$ cat src/rtl/fifo_ctrl_pkg.sv
// rtl/fifo_ctrl_pkg.sv - shared FIFO indices, depth defaults and threshold field layout
//
// Purpose: constants shared by the FIFO status monitor and its per-FIFO counters.
// Bit order of every 5-bit status vector: [4]=MF, [3]=VC0, [2]=VC1, [1]=D0, [0]=D1.
package fifo_ctrl_pkg;

    localparam int N_FIFO = 5;

    localparam int IDX_MF  = 4;
    localparam int IDX_VC0 = 3;
    localparam int IDX_VC1 = 2;
    localparam int IDX_D0  = 1;
    localparam int IDX_D1  = 0;

    localparam int DEPTH_MF_DEF = 4;
    localparam int DEPTH_VC_DEF = 16;
    localparam int DEPTH_D_DEF  = 4;

    localparam int UMB_W = 14;

    // Margin field offset/width inside umbrales_I
    localparam int OFF_MF  = 12;
    localparam int W_MF    = 2;
    localparam int OFF_VC0 = 8;
    localparam int W_VC0   = 4;
    localparam int OFF_VC1 = 4;
    localparam int W_VC1   = 4;
    localparam int OFF_D0  = 2;
    localparam int W_D0    = 2;
    localparam int OFF_D1  = 0;
    localparam int W_D1    = 2;

endpackage

$ cat src/rtl/fifo_level_counter.sv
// rtl/fifo_level_counter.sv - occupancy counter with sticky error and level flags for one FIFO
//
// Purpose: tracks one FIFO's word count (0..DEPTH) from push/pop strobes and
// produces registered status flags computed from the post-update count.
// Ports:
//   clk, reset        clock, asynchronous active-high reset
//   push, pop         one-word write/read strobes
//   margin            threshold margin already selected for this edge
//   err_clear         clears the sticky error bit (a new error the same cycle wins)
//   error             sticky overflow/underflow flag
//   empty             count == 0
//   almost_full       count >= DEPTH - margin
//   almost_empty      count <= margin
module fifo_level_counter
    import fifo_ctrl_pkg::*;
#(
    parameter int DEPTH = 4,
    parameter int MW    = 2
) (
    input  logic          clk,
    input  logic          reset,
    input  logic          push,
    input  logic          pop,
    input  logic [MW-1:0] margin,
    input  logic          err_clear,
    output logic          error,
    output logic          empty,
    output logic          almost_full,
    output logic          almost_empty
);

    localparam int CW = $clog2(DEPTH) + 1;
    localparam logic [CW-1:0] DEPTH_C = CW'(DEPTH);

    logic [CW-1:0] count_q;
    logic [CW-1:0] count_d;
    logic          err_set;
    logic [CW-1:0] margin_ext;
    logic [CW-1:0] full_level;

    // Margin is narrower than the counter, so DEPTH - margin never wraps.
    assign margin_ext = CW'(margin);
    assign full_level = DEPTH_C - margin_ext;

    always_comb begin
        count_d = count_q;
        err_set = 1'b0;
        unique case ({push, pop})
            2'b10: begin
                if (count_q == DEPTH_C) err_set = 1'b1;
                else                    count_d = count_q + 1'b1;
            end
            2'b01: begin
                if (count_q == '0) err_set = 1'b1;
                else               count_d = count_q - 1'b1;
            end
            default: ;  // idle or simultaneous push+pop: count holds, even at 0 or DEPTH
        endcase
    end

    always_ff @(posedge clk or posedge reset) begin
        if (reset) begin
            count_q      <= '0;
            error        <= 1'b0;
            empty        <= 1'b1;
            almost_full  <= 1'b0;
            almost_empty <= 1'b1;
        end else begin
            count_q      <= count_d;
            error        <= err_set | (error & ~err_clear);
            empty        <= (count_d == '0);
            almost_full  <= (count_d >= full_level);
            almost_empty <= (count_d <= margin_ext);
        end
    end

endmodule

$ cat src/rtl/flow_status_monitor.sv
// rtl/flow_status_monitor.sv - occupancy/status generator for the MF, VC0, VC1, D0, D1 FIFOs
//
// Purpose: holds the active threshold word and instantiates one level counter per FIFO.
// Ports:
//   clk, reset     clock, asynchronous active-high reset
//   umbrales_I     packed margins {MF[13:12], VC0[11:8], VC1[7:4], D0[3:2], D1[1:0]}
//   umbral_load    captures umbrales_I into the threshold register
//   push, pop      per-FIFO strobes
//   err_clear      clears all sticky error bits
//   FIFO_error     sticky overflow/underflow flags
//   FIFO_empty     count == 0
//   almost_full    count >= DEPTH - margin
//   almost_empty   count <= margin
module flow_status_monitor
    import fifo_ctrl_pkg::*;
#(
    parameter int DEPTH_MF = DEPTH_MF_DEF,
    parameter int DEPTH_VC = DEPTH_VC_DEF,
    parameter int DEPTH_D  = DEPTH_D_DEF
) (
    input  logic             clk,
    input  logic             reset,
    input  logic [UMB_W-1:0] umbrales_I,
    input  logic             umbral_load,
    input  logic [4:0]       push,
    input  logic [4:0]       pop,
    input  logic             err_clear,
    output logic [4:0]       FIFO_error,
    output logic [4:0]       FIFO_empty,
    output logic [4:0]       almost_full,
    output logic [4:0]       almost_empty
);

    logic [UMB_W-1:0] umb_q;
    logic [UMB_W-1:0] umb_d;

    // Counters see the post-load thresholds so a load takes effect on the same edge.
    assign umb_d = umbral_load ? umbrales_I : umb_q;

    always_ff @(posedge clk or posedge reset) begin
        if (reset) umb_q <= '0;
        else       umb_q <= umb_d;
    end

    fifo_level_counter #(.DEPTH(DEPTH_MF), .MW(W_MF)) u_mf (
        .clk(clk), .reset(reset),
        .push(push[IDX_MF]), .pop(pop[IDX_MF]),
        .margin(umb_d[OFF_MF +: W_MF]), .err_clear(err_clear),
        .error(FIFO_error[IDX_MF]), .empty(FIFO_empty[IDX_MF]),
        .almost_full(almost_full[IDX_MF]), .almost_empty(almost_empty[IDX_MF])
    );

    fifo_level_counter #(.DEPTH(DEPTH_VC), .MW(W_VC0)) u_vc0 (
        .clk(clk), .reset(reset),
        .push(push[IDX_VC0]), .pop(pop[IDX_VC0]),
        .margin(umb_d[OFF_VC0 +: W_VC0]), .err_clear(err_clear),
        .error(FIFO_error[IDX_VC0]), .empty(FIFO_empty[IDX_VC0]),
        .almost_full(almost_full[IDX_VC0]), .almost_empty(almost_empty[IDX_VC0])
    );

    fifo_level_counter #(.DEPTH(DEPTH_VC), .MW(W_VC1)) u_vc1 (
        .clk(clk), .reset(reset),
        .push(push[IDX_VC1]), .pop(pop[IDX_VC1]),
        .margin(umb_d[OFF_VC1 +: W_VC1]), .err_clear(err_clear),
        .error(FIFO_error[IDX_VC1]), .empty(FIFO_empty[IDX_VC1]),
        .almost_full(almost_full[IDX_VC1]), .almost_empty(almost_empty[IDX_VC1])
    );

    fifo_level_counter #(.DEPTH(DEPTH_D), .MW(W_D0)) u_d0 (
        .clk(clk), .reset(reset),
        .push(push[IDX_D0]), .pop(pop[IDX_D0]),
        .margin(umb_d[OFF_D0 +: W_D0]), .err_clear(err_clear),
        .error(FIFO_error[IDX_D0]), .empty(FIFO_empty[IDX_D0]),
        .almost_full(almost_full[IDX_D0]), .almost_empty(almost_empty[IDX_D0])
    );

    fifo_level_counter #(.DEPTH(DEPTH_D), .MW(W_D1)) u_d1 (
        .clk(clk), .reset(reset),
        .push(push[IDX_D1]), .pop(pop[IDX_D1]),
        .margin(umb_d[OFF_D1 +: W_D1]), .err_clear(err_clear),
        .error(FIFO_error[IDX_D1]), .empty(FIFO_empty[IDX_D1]),
        .almost_full(almost_full[IDX_D1]), .almost_empty(almost_empty[IDX_D1])
    );

endmodule

$ cat config.mk
export PLATFORM = ihp-sg13g2
export DESIGN_NAME = flow_status_monitor
export DESIGN_NICKNAME = d
export VERILOG_FILES = /design/src/rtl/fifo_ctrl_pkg.sv /design/src/rtl/fifo_level_counter.sv /design/src/rtl/flow_status_monitor.sv
export SDC_FILE = /design/constraint.sdc
export NUM_CORES = 1
export LEC_CHECK = 0
export BUFFER_PORTS_ARGS = -buffer_cell sg13g2_buf_2
export CORE_MARGIN = 22
export CORE_UTILIZATION = 40
export CTS_CLUSTER_SIZE = 8
export DETAILED_ROUTE_END_ITERATION = 8
export SYNTH_ARGS = -nofsm -noshare
export SYNTH_HDL_FRONTEND = slang
export SYNTH_HIERARCHICAL = 1
export SYNTH_SLANG_ARGS = --single-unit
export TNS_END_PERCENT = 100
$ cat constraint.sdc
create_clock -name clk -period 2.2 [get_ports clk]
set_input_delay 0.22 -clock clk [delete_from_list [all_inputs] [get_ports clk]]
set_output_delay 0.22 -clock clk [all_outputs]
set_load 0.01 [all_outputs]
; ---- Word level (Yosys, flattened, before mapping)
; Cells that the tools add are included.
[classes]
n_mux = 31
eq_ne = 15
n_addsub = 15
n_bitwise = 11
order_cmp = 10
n_reduce_logical = 10
[op_table]
columns = operator, n
row1 = 5-bit logical NOT, 4
row2 = 5-bit 2-to-1 mux, 4
row3 = 5-bit one-hot mux with 2 select lines, 2
row4 = 3-bit logical NOT, 6
row5 = 3-bit 2-to-1 mux, 6
row6 = 3-bit one-hot mux with 2 select lines, 3
row7 = 14-bit 2-to-1 mux, 1
row8 = 5-bit by 1-bit adder with 5-bit output (second input constant), 2
row9 = 2-bit by 1-bit equality test with 1-bit output (second input constant), 5
row10 = 2-bit equality test (second input constant), 5
row11 = 5-bit equality test (second input constant), 2
row12 = 5-bit >= comparator, 2
row13 = 5-bit by 4-bit less-or-equal comparator with 1-bit output, 2
row14 = 1-bit 2-to-1 mux, 10
row15 = 1-bit one-hot mux with 2 select lines, 5
row16 = 5-bit by 1-bit subtractor with 5-bit output (second input constant), 2
row17 = 5-bit by 4-bit subtractor with 5-bit output (first input constant), 2
row18 = 3-bit by 1-bit adder with 3-bit output (second input constant), 3
row19 = 3-bit equality test (second input constant), 3
row20 = 3-bit >= comparator, 3
row21 = 3-bit by 2-bit less-or-equal comparator with 1-bit output, 3
row22 = 3-bit by 1-bit subtractor with 3-bit output (second input constant), 3
row23 = 3-bit by 2-bit subtractor with 3-bit output (first input constant), 3
row24 = 1-bit bitwise AND, 5
row25 = other kinds (2), 6
[word_totals]
reg_bits = 53
out_inout_bits = 20
wordCells = 118

; ---- Depth between registers and ports, before layout
; Gate-level depths: netlist (run 1).
[logic_depth]
depth_word = 4
mapped_depth = 8
ltp_nobuf = 7

; ---- Cells and area by module
; The synthesis (run 1) kept the hierarchy.
[modules_own_cells]
columns = mod, seq_area_each_um2, instances, cells_per_inst, area_per_inst_um2
row1 = fifo_level_counter at u_vc0 ..., 440.9, 2, 103, 1462.4
row2 = fifo_level_counter at u_d0 ..., 342.9, 3, 48, 722.0
row3 = flow_status_monitor, 685.8, 1, 30, 997.9

; ---- Worst setup path before layout (run 1)
; Ideal clock, no wire load.
[synth_timing]
kind = flip-flop to flip-flop
from = register u_vc0.count_q[1]
to = register u_vc0.almost_empty
arrival_ns = 1.151
setup_time_ns = 0.120
slack_ns = 0.929
stages_incl_launch_ff = 9
path_buffers = 2
synth_period_minus_slack_ns = 1.271
cell_sequence = dfrbpq_1 -> buf_16 -> and4_1 -> and3_1 -> mux2_2 -> buf_8 -> nand4_1 -> and2_1 -> and4_1
[synth_between]
elab_chain_len = 4
word_cells_on_any_way = 8
cone_classes = add/sub: 2 / order compare: 1 / eq/ne: 1 / mux: 3 / reduce/logical: 1
[synth_rtl]
columns = item, line
row1 = start: declaration, fifo_level_counter.sv:35  ; logic [CW-1:0] count_q;
row2 = start signal: assignment, fifo_level_counter.sv:69  ; count_q <= count_d;
row3 = "5-bit by 1-bit subtractor with 5-bit output, or another cell as far along", fifo_level_counter.sv:55  ; else count_d = count_q - 1'b1;
row4 = "5-bit 2-to-1 mux, on equally long branches", "fifo_level_counter.sv:54, fifo_level_counter.sv:50"
row5 = 5-bit one-hot mux with 2 select lines (*), fifo_level_counter.sv:48  ; unique case ({push, pop})
row6 = 5-bit by 4-bit less-or-equal comparator with 1-bit output (*), fifo_level_counter.sv:73  ; almost_empty <= (count_d <= margin_ext);
row7 = end signal: assignment, fifo_level_counter.sv:73
row8 = end: declaration, fifo_level_counter.sv:29  ; output logic almost_empty
; Every way passes the cells marked *; elsewhere a longest branch is shown, timed or not.

; ---- Worst setup path after layout (run 1)
[layout_timing]
from = register u_vc1.count_q[0]
to = register u_vc1.almost_empty
[layout_between]
elab_chain_len = 4
word_cells_on_any_way = 8
cone_classes = add/sub: 2 / order compare: 1 / eq/ne: 1 / mux: 3 / reduce/logical: 1
[layout_rtl]
columns = item, line
row1 = start: declaration, fifo_level_counter.sv:35
row2 = start signal: assignment, fifo_level_counter.sv:69
row3 = "5-bit by 1-bit subtractor with 5-bit output, or another cell as far along", fifo_level_counter.sv:55
row4 = "5-bit 2-to-1 mux, on equally long branches", "fifo_level_counter.sv:54, fifo_level_counter.sv:50"
row5 = 5-bit one-hot mux with 2 select lines (*), fifo_level_counter.sv:48
row6 = 5-bit by 4-bit less-or-equal comparator with 1-bit output (*), fifo_level_counter.sv:73
row7 = end signal: assignment, fifo_level_counter.sv:73
row8 = end: declaration, fifo_level_counter.sv:29
; Marks and branches as above.

==> results of run 1 <==
## worst max-delay path: stages (launching register included)
cell	delay, ns
dfrbpq_1	0.27
buf_1	0.16
and4_1	0.22
a22oi_1	0.08
a221oi_1	0.40
nand2_2	0.12
or4_1	0.22
and4_1	0.08
## synthesized netlist by cell type
| cell type | count | share of area |
|---|---|---|
| inv_1 | 54 | 0.048 |
| dfrbpq_1 | 53 | 0.43 |
| o21ai_1 | 30 | 0.045 |
| nor2_1 | 25 | 0.030 |
| nand2b_1 | 22 | 0.033 |
| nand4_1 | 16 | 0.029 |
| a22oi_1 | 14 | 0.025 |
| a21oi_1 | 13 | 0.019 |
| nand3_1 | 13 | 0.019 |
| a221oi_1 | 12 | 0.029 |
| and4_1 | 11 | 0.026 |
| nand2_1 | 11 | 0.013 |
| mux2_1 | 10 | 0.030 |
| and3_1 | 8 | 0.017 |
| buf_8 | 8 | 0.031 |
| nor3_1 | 8 | 0.012 |
| or4_1 | 8 | 0.019 |
| buf_2 | 7 | 0.010 |
| and2_1 | 6 | 0.0089 |
| mux2_2 | 6 | 0.020 |
| nand3b_1 | 6 | 0.013 |
| nor2b_1 | 5 | 0.0074 |
| nor2b_2 | 5 | 0.010 |
| or2_1 | 5 | 0.0074 |
| or3_1 | 4 | 0.0083 |
| a21oi_2 | 3 | 0.0072 |
| buf_16 | 3 | 0.022 |
| nand2b_2 | 3 | 0.0072 |
| xor2_1 | 3 | 0.0072 |
| a21o_1 | 2 | 0.0042 |
| nand2_2 | 2 | 0.0036 |
| nor3_2 | 2 | 0.0054 |
| nor4_2 | 2 | 0.0072 |
## per-stage QoR
stage	util	std cells	hold slack [ns]
after floorplan	-	380	0.291
after CTS	0.431	440	0.195
after global placement	0.422	428	0.277
final	0.431	440	0.210
after detailed placement	0.422	428	0.280
after global routing	0.431	440	0.180
## flip-flops by register name, summed over array words and instances, names as in the netlist, 3 cells and up
register	flops
umb_q	14
u_vc0/count_q	5
u_vc1/count_q	5
u_d0/count_q	3
u_d1/count_q	3
u_mf/count_q	3
## cell type report
class,instances,area [sq um],area share
multi-input cells,255,2810,0.438
clock inverters,3,16.3,0.00255
repair buffers,66,564,0.0880
flip-flops and latches,53,2600,0.405
inverters,54,294,0.0458
clock buffers,9,131,0.0204
## kinds of logic after synthesis
group	after synthesis	share of synthesized area
simple gates	162	0.276
compound gates	74	0.129
buf+inv	72	0.112
flops	53	0.426
mux	16	0.0495
xor+xnor	3	0.00715
## report_power, final
group | total [mW] | switching [mW] | internal, mW
Combinational | 1.04 | 0.564 | 0.479
Clock | 0.356 | 0.201 | 0.155
Sequential | 1.83 | 0.157 | 1.67
Total | 3.23 | 0.922 | 2.31
## metal layers
| layer | global-route usage | share of wire | up-vias | wire length [um] |
|---|---|---|---|---|
| Metal1 | - | - | 1490 | - |
| Metal2 | 0.134 | 0.56 | 1286 | 5920 |
| Metal3 | 0.0743 | 0.41 | 63 | 4340 |
| Metal4 | 0.00209 | 0.029 | 4 | 305 |
| Metal5 | 0 | 0.00066 | - | 7 |
## final timing paths
path | slack, ns | to | cells after the start
max in group asynchronous | 1.51 | umb_q[6] | 3
max reg2reg | 0.54 | u_vc1/almost_empty | 7
min in group asynchronous | 0.31 | u_vc1/almost_full | 2
min | 0.21 | umb_q[2] | 2
max | 0.54 | u_vc1/almost_empty | 7
min reg2reg | 0.29 | u_d0/error | 2
==> results by group, run 1 <==
Run status
  • Run status: finished clean

Timing
  • Setup Skew: 0.00489 ns
  • Final WS setup: 0.539 ns
  • Max-fanout violation count: 0
  • Unrepaired setup endpoints after global routing: false
  • Crit path time final: 1.66 ns
  • Max Freq: 602 MHz
  • Pins Over Slew Limit: 0
  • Crit share post-route: 0.755
  • Final-report hold violation count: 0
  • Finish-stage setup viols: 0
  • Worst Tran Pin Value: 0.464 ns
  • Total negative slack: 0 ns
  • Slew margin rel.: 0.815

Critical path
  • Crit path DAT: 1.78 ns
  • Critical Path Source: u_vc1/count_q[0]
  • Worst Setup End Kind: flop
  • Crit path kind: reg2reg
  • Critical Path Start Type: flop
  • CP max FO: 7
  • Worst EP required: 2.32 ns
  • R2R Path Start: u_vc1/count_q[0]

GRT
  • GRT overflow: 0
  • Vias in the first global route: 2,749
  • Initial antenna violation count: 0
  • First-pass GRT wire length: 16.8 mm
  • GRT Util Overall: 0.0507
  • Largest net degree at the start of global routing: 9

Routing
  • # DRC: 0
  • First DRT Iteration DRCs: 253
  • Avg WL per Cell: 24.0 um
  • 1st-pass router iterations: 4
  • Vias: 2,843
  • Routed WL: 10.6 mm
  • Via density: 6.46
  • Final ANT Viol Nets: 0

Final layout
  • Area Overhead vs Synth: 5.30%
  • Final instance area: 6410 sq um
  • Commonest non-fill, non-tap cell in the layout: inv_1
  • Share of cells above drive strength 1: 0.180
  • Fillers: 923
  • ANT cells: 0
  • Most frequent cells in the layout: inv_1 (57), dfrbpq_1 (53), buf_2 (47)
  • Layout Nets: 467

Clocking
  • Clock latency at the later pin of the worst-skew pair: 0.23 ns
  • CTS tree: built
  • Clk pin slew, worst setup/hold paths: 0.05 ns
  • Root Driver: buf_4
  • Clock sink total: 53
  • CTS Buf Count: 9
  • Hold-fix buffers, CTS: 0
  • H-tree depth reported by CTS: 3
  • Post-CTS setup buffers: 0
  • Post-CTS Resized: 0
  • CTS Buffer Depth: 2

Floorplan
  • # Taps: 0
  • Die ar.: 28,000 sq um
  • Initial Utilization: 0.410
  • Die Span X: 167 um
  • CORE AREA: 14,900 sq um
  • Top Ports: 48
  • Die height: 167 um
  • Core Rows: 32

Worst hold path
  • Hold_sp: umbrales_I[2]
  • Worst min-delay path class: in2reg

Placement
  • GP Congestion: 0.517
  • Port bufs: 47
  • Placed inst area: 6270 sq um
  • Dpl ws: 0.535 ns
  • Post-DP HPWL: 8.18 mm

Logic synthesis
  • Mean Syn Cell Area: 16.0 sq um
  • Synth Warn #: 8
  • Yosys reg bits: 53
  • Distinct cells, synth: 33
  • Syn Nets: 408
  • Sequential share of the synthesized area: 0.426
  • Synth Cell Area: 6090 sq um
  • Synth Instances: 380

Pwr
  • Power Density: 504 nW/um^2
  • VDD IR max: 5.53 mV
  • Final Power: 3.23 mW
  • Leakage: 552 nW

Run
  • MaxCap Viol Count: 0
(Power assumes the default switching activity.)
==> run 2: changes to the inputs <==
- clock period: 2.2 -> 1.43 ns (I/O delays scaled with it)
==> results by group, run 2 (synthesis results as in run 1) <==
Final layout
  • Area Overhead vs Synth: 9.59%
  • Final Core Density: 0.449 (+0.0176)
  • Most frequent cells in the layout: inv_1 (57), buf_2 (57), dfrbpq_1 (51)
  • Largest Register: umb_q
  • Max FFs per register: 14 (unchanged)
  • Layout Nets: 488 (+4.5%)
  • Final cell count without fillers: 461 (+4.8%)
  • Share of cells above drive strength 1: 0.217 (+0.0374)
  • ANT cells: 0 (unchanged)
  • Top Registers: umb_q: 14 flops, u_vc0/count_q: 5 flops, u_vc1/count_q: 5 flops

Routing
  • # DRC: 0 (unchanged)
  • Final ANT Viol Nets: 0 (unchanged)
  • Routed WL: 10.7 mm (+1.6%)
  • Avg WL per Cell: 23.3 um (-3.0%)
  • Via density: 6.25 (-3.3%)
  • 1st-pass router iterations: 4 (unchanged)
  • Vias: 2,879 (+1.3%)
  • First DRT Iteration DRCs: 156 (-38%)

Run status
  • Run status: finished clean

Timing
  • Setup Skew: 0.00564 ns (+0.000749 ns)
  • Finish-stage setup viols: 0 (unchanged)
  • Pins Over Slew Limit: 0 (unchanged)
  • Slew margin rel.: 0.899 (+0.0839)
  • Max Freq: 730 MHz (+21%)
  • Worst Tran Pin Value: 0.253 ns (-0.210 ns)
  • Max-fanout violation count: 0 (unchanged)
  • Min Hold Slack: 0.121 ns (-0.0882 ns)
  • Crit share post-route: 0.958 (+0.204)
  • Final-report hold violation count: 0 (unchanged)
  • Crit path time final: 1.37 ns (-0.290 ns)

Critical path
  • Worst R2R End: u_vc0/almost_full
  • CP delay by family, top: simple AND/OR/NAND/NOR gates
  • Crit path kind: reg2reg
  • Worst R2R Setup Slack: 0.06 ns (-0.48 ns)
  • Buf/Inv on CP: 2 (+1)
  • WP depth: 8 (+1)
  • Worst path cell trace: buf_2 > or3_1 > o21ai_1 > a221oi_1 > buf_2 > o21ai_1 > or4_1 > and4_1
  • R2R Path Start: u_vc0/count_q[1]
  • Setup crit end: u_vc0/almost_full
  • CP max stage delay: 0.22 ns (-0.18 ns)
  • Crit-path slowest cell: or4_1
  • Crit path DAT: 1.50 ns (-0.28 ns)
  • Critical Path Source: u_vc0/count_q[1]
  • Critical Path Start Type: flop
  • Worst EP required: 1.56 ns (-0.76 ns)
  • CP max FO: 8 (+1)
  • Worst-case reg-to-reg path depth: 8 (+1)
  • Worst Setup End Kind: flop

GRT
  • GRT overflow: 0 (unchanged)
  • Largest net degree at the start of global routing: 9 (unchanged)
  • Vias in the first global route: 2,692 (-2.1%)
  • First-pass GRT wire length: 16.6 mm (-1.2%)
  • GRT Util Overall: 0.0507 (about the same)
  • Initial antenna violation count: 0 (unchanged)

Floorplan
  • Die Span X: 167 um (unchanged)
  • Core Rows: 32 (unchanged)
  • Die height: 167 um (unchanged)
  • Die ar.: 28,000 sq um (unchanged)
  • Initial Utilization: 0.410 (unchanged)
  • CORE AREA: 14,900 sq um (unchanged)
  • # Taps: 0 (unchanged)
  • Top Ports: 48 (unchanged)

Clocking
  • Clock latency at the later pin of the worst-skew pair: 0.24 ns (about the same)
  • Clk pin slew, worst setup/hold paths: 0.05 ns (about the same)
  • CTS Buf Count: 9 (unchanged)
  • Root Driver: buf_4
  • Hold-fix buffers, CTS: 0 (unchanged)
  • CTS Buffer Depth: 2 (unchanged)
  • CTS tree: built
  • H-tree depth reported by CTS: 3 (unchanged)
  • Clock sink total: 53 (unchanged)

Worst hold path
  • Hold Path Depth: 2 (unchanged)
  • Hold_sp: umbrales_I[2]
  • Worst min-delay path class: in2reg

Pwr
  • Final Power: 5.14 mW (+59%)
  • Leakage: 541 nW (-2.0%)
  • VDD IR max: 15.2 mV (+170%)
  • Power Density: 770 nW/um^2 (+53%)

Run
  • MaxCap Viol Count: 0 (unchanged)

Placement
  • Post-DP HPWL: 8.20 mm (+0.14%)
  • Port bufs: 47 (unchanged)
  • GP Congestion: 0.516 (-0.29%)
  • Placed Cells: 441 (+3.0%)
[run 2: changes by cell type in the layout (fill, tap and decap cells not counted)]
cell / previous run / this run
and4_1: 11 / 10
and4_2: 0 / 1
buf_1: 19 / 26
buf_2: 47 / 57
buf_4: 9 / 10
buf_8: 0 / 3
dfrbpq_1: 53 / 51
dfrbpq_2: 0 / 2
nor3_1: 8 / 4
nor3_2: 2 / 6
[run 2: worst min-delay path by stage]
| stage | to | slack [ns] |
|---|---|---|
| floorplan | u_d0/error | 0.27 |
| global placement | u_d0/error | 0.28 |
| detailed placement | u_d0/error | 0.28 |
| CTS | umb_q[2] | 0.11 |
| global route | umb_q[2] | 0.09 |
| finish | umb_q[2] | 0.12 |
[run 2: power breakdown]
group | internal (mW) | switching (mW)
Clock | 0.238 | 0.310
Sequential | 2.58 | 0.233
Combinational | 0.853 | 0.925
[run 2: layout make-up]
cell class / instances / area (sq um)
fill: 921 / 8190
multi-input combinational: 255 / 2840
sequential: 53 / 2600
timing repair buffer: 87 / 791
inverter: 54 / 294
clock buffer: 9 / 131
clock inverter: 3 / 16.3
[run 2: per-layer routing]
layer,up-vias,wire [um],global-route usage
Metal2,1279,5970,0.135
Metal1,1530,-,-
Metal5,-,0,0
Metal4,0,297,0
Metal3,70,4470,0.0747
[run 2: timing repair]
action                     CTS  global route
setup endpoints to repair    0             4
setup buffers                0             8
resized for setup            0            10
[run 2: stage by stage]
step	setup TNS (ns)	instance area, sq um	setup WS (ns)
floorplan	0	6090	0.159
global placement	0	6420	0.0550
detailed placement	0	6420	0.0248
CTS	0	6570	0.0153
global route	-0.0233	6670	-0.0180
finish	0	6670	0.0595
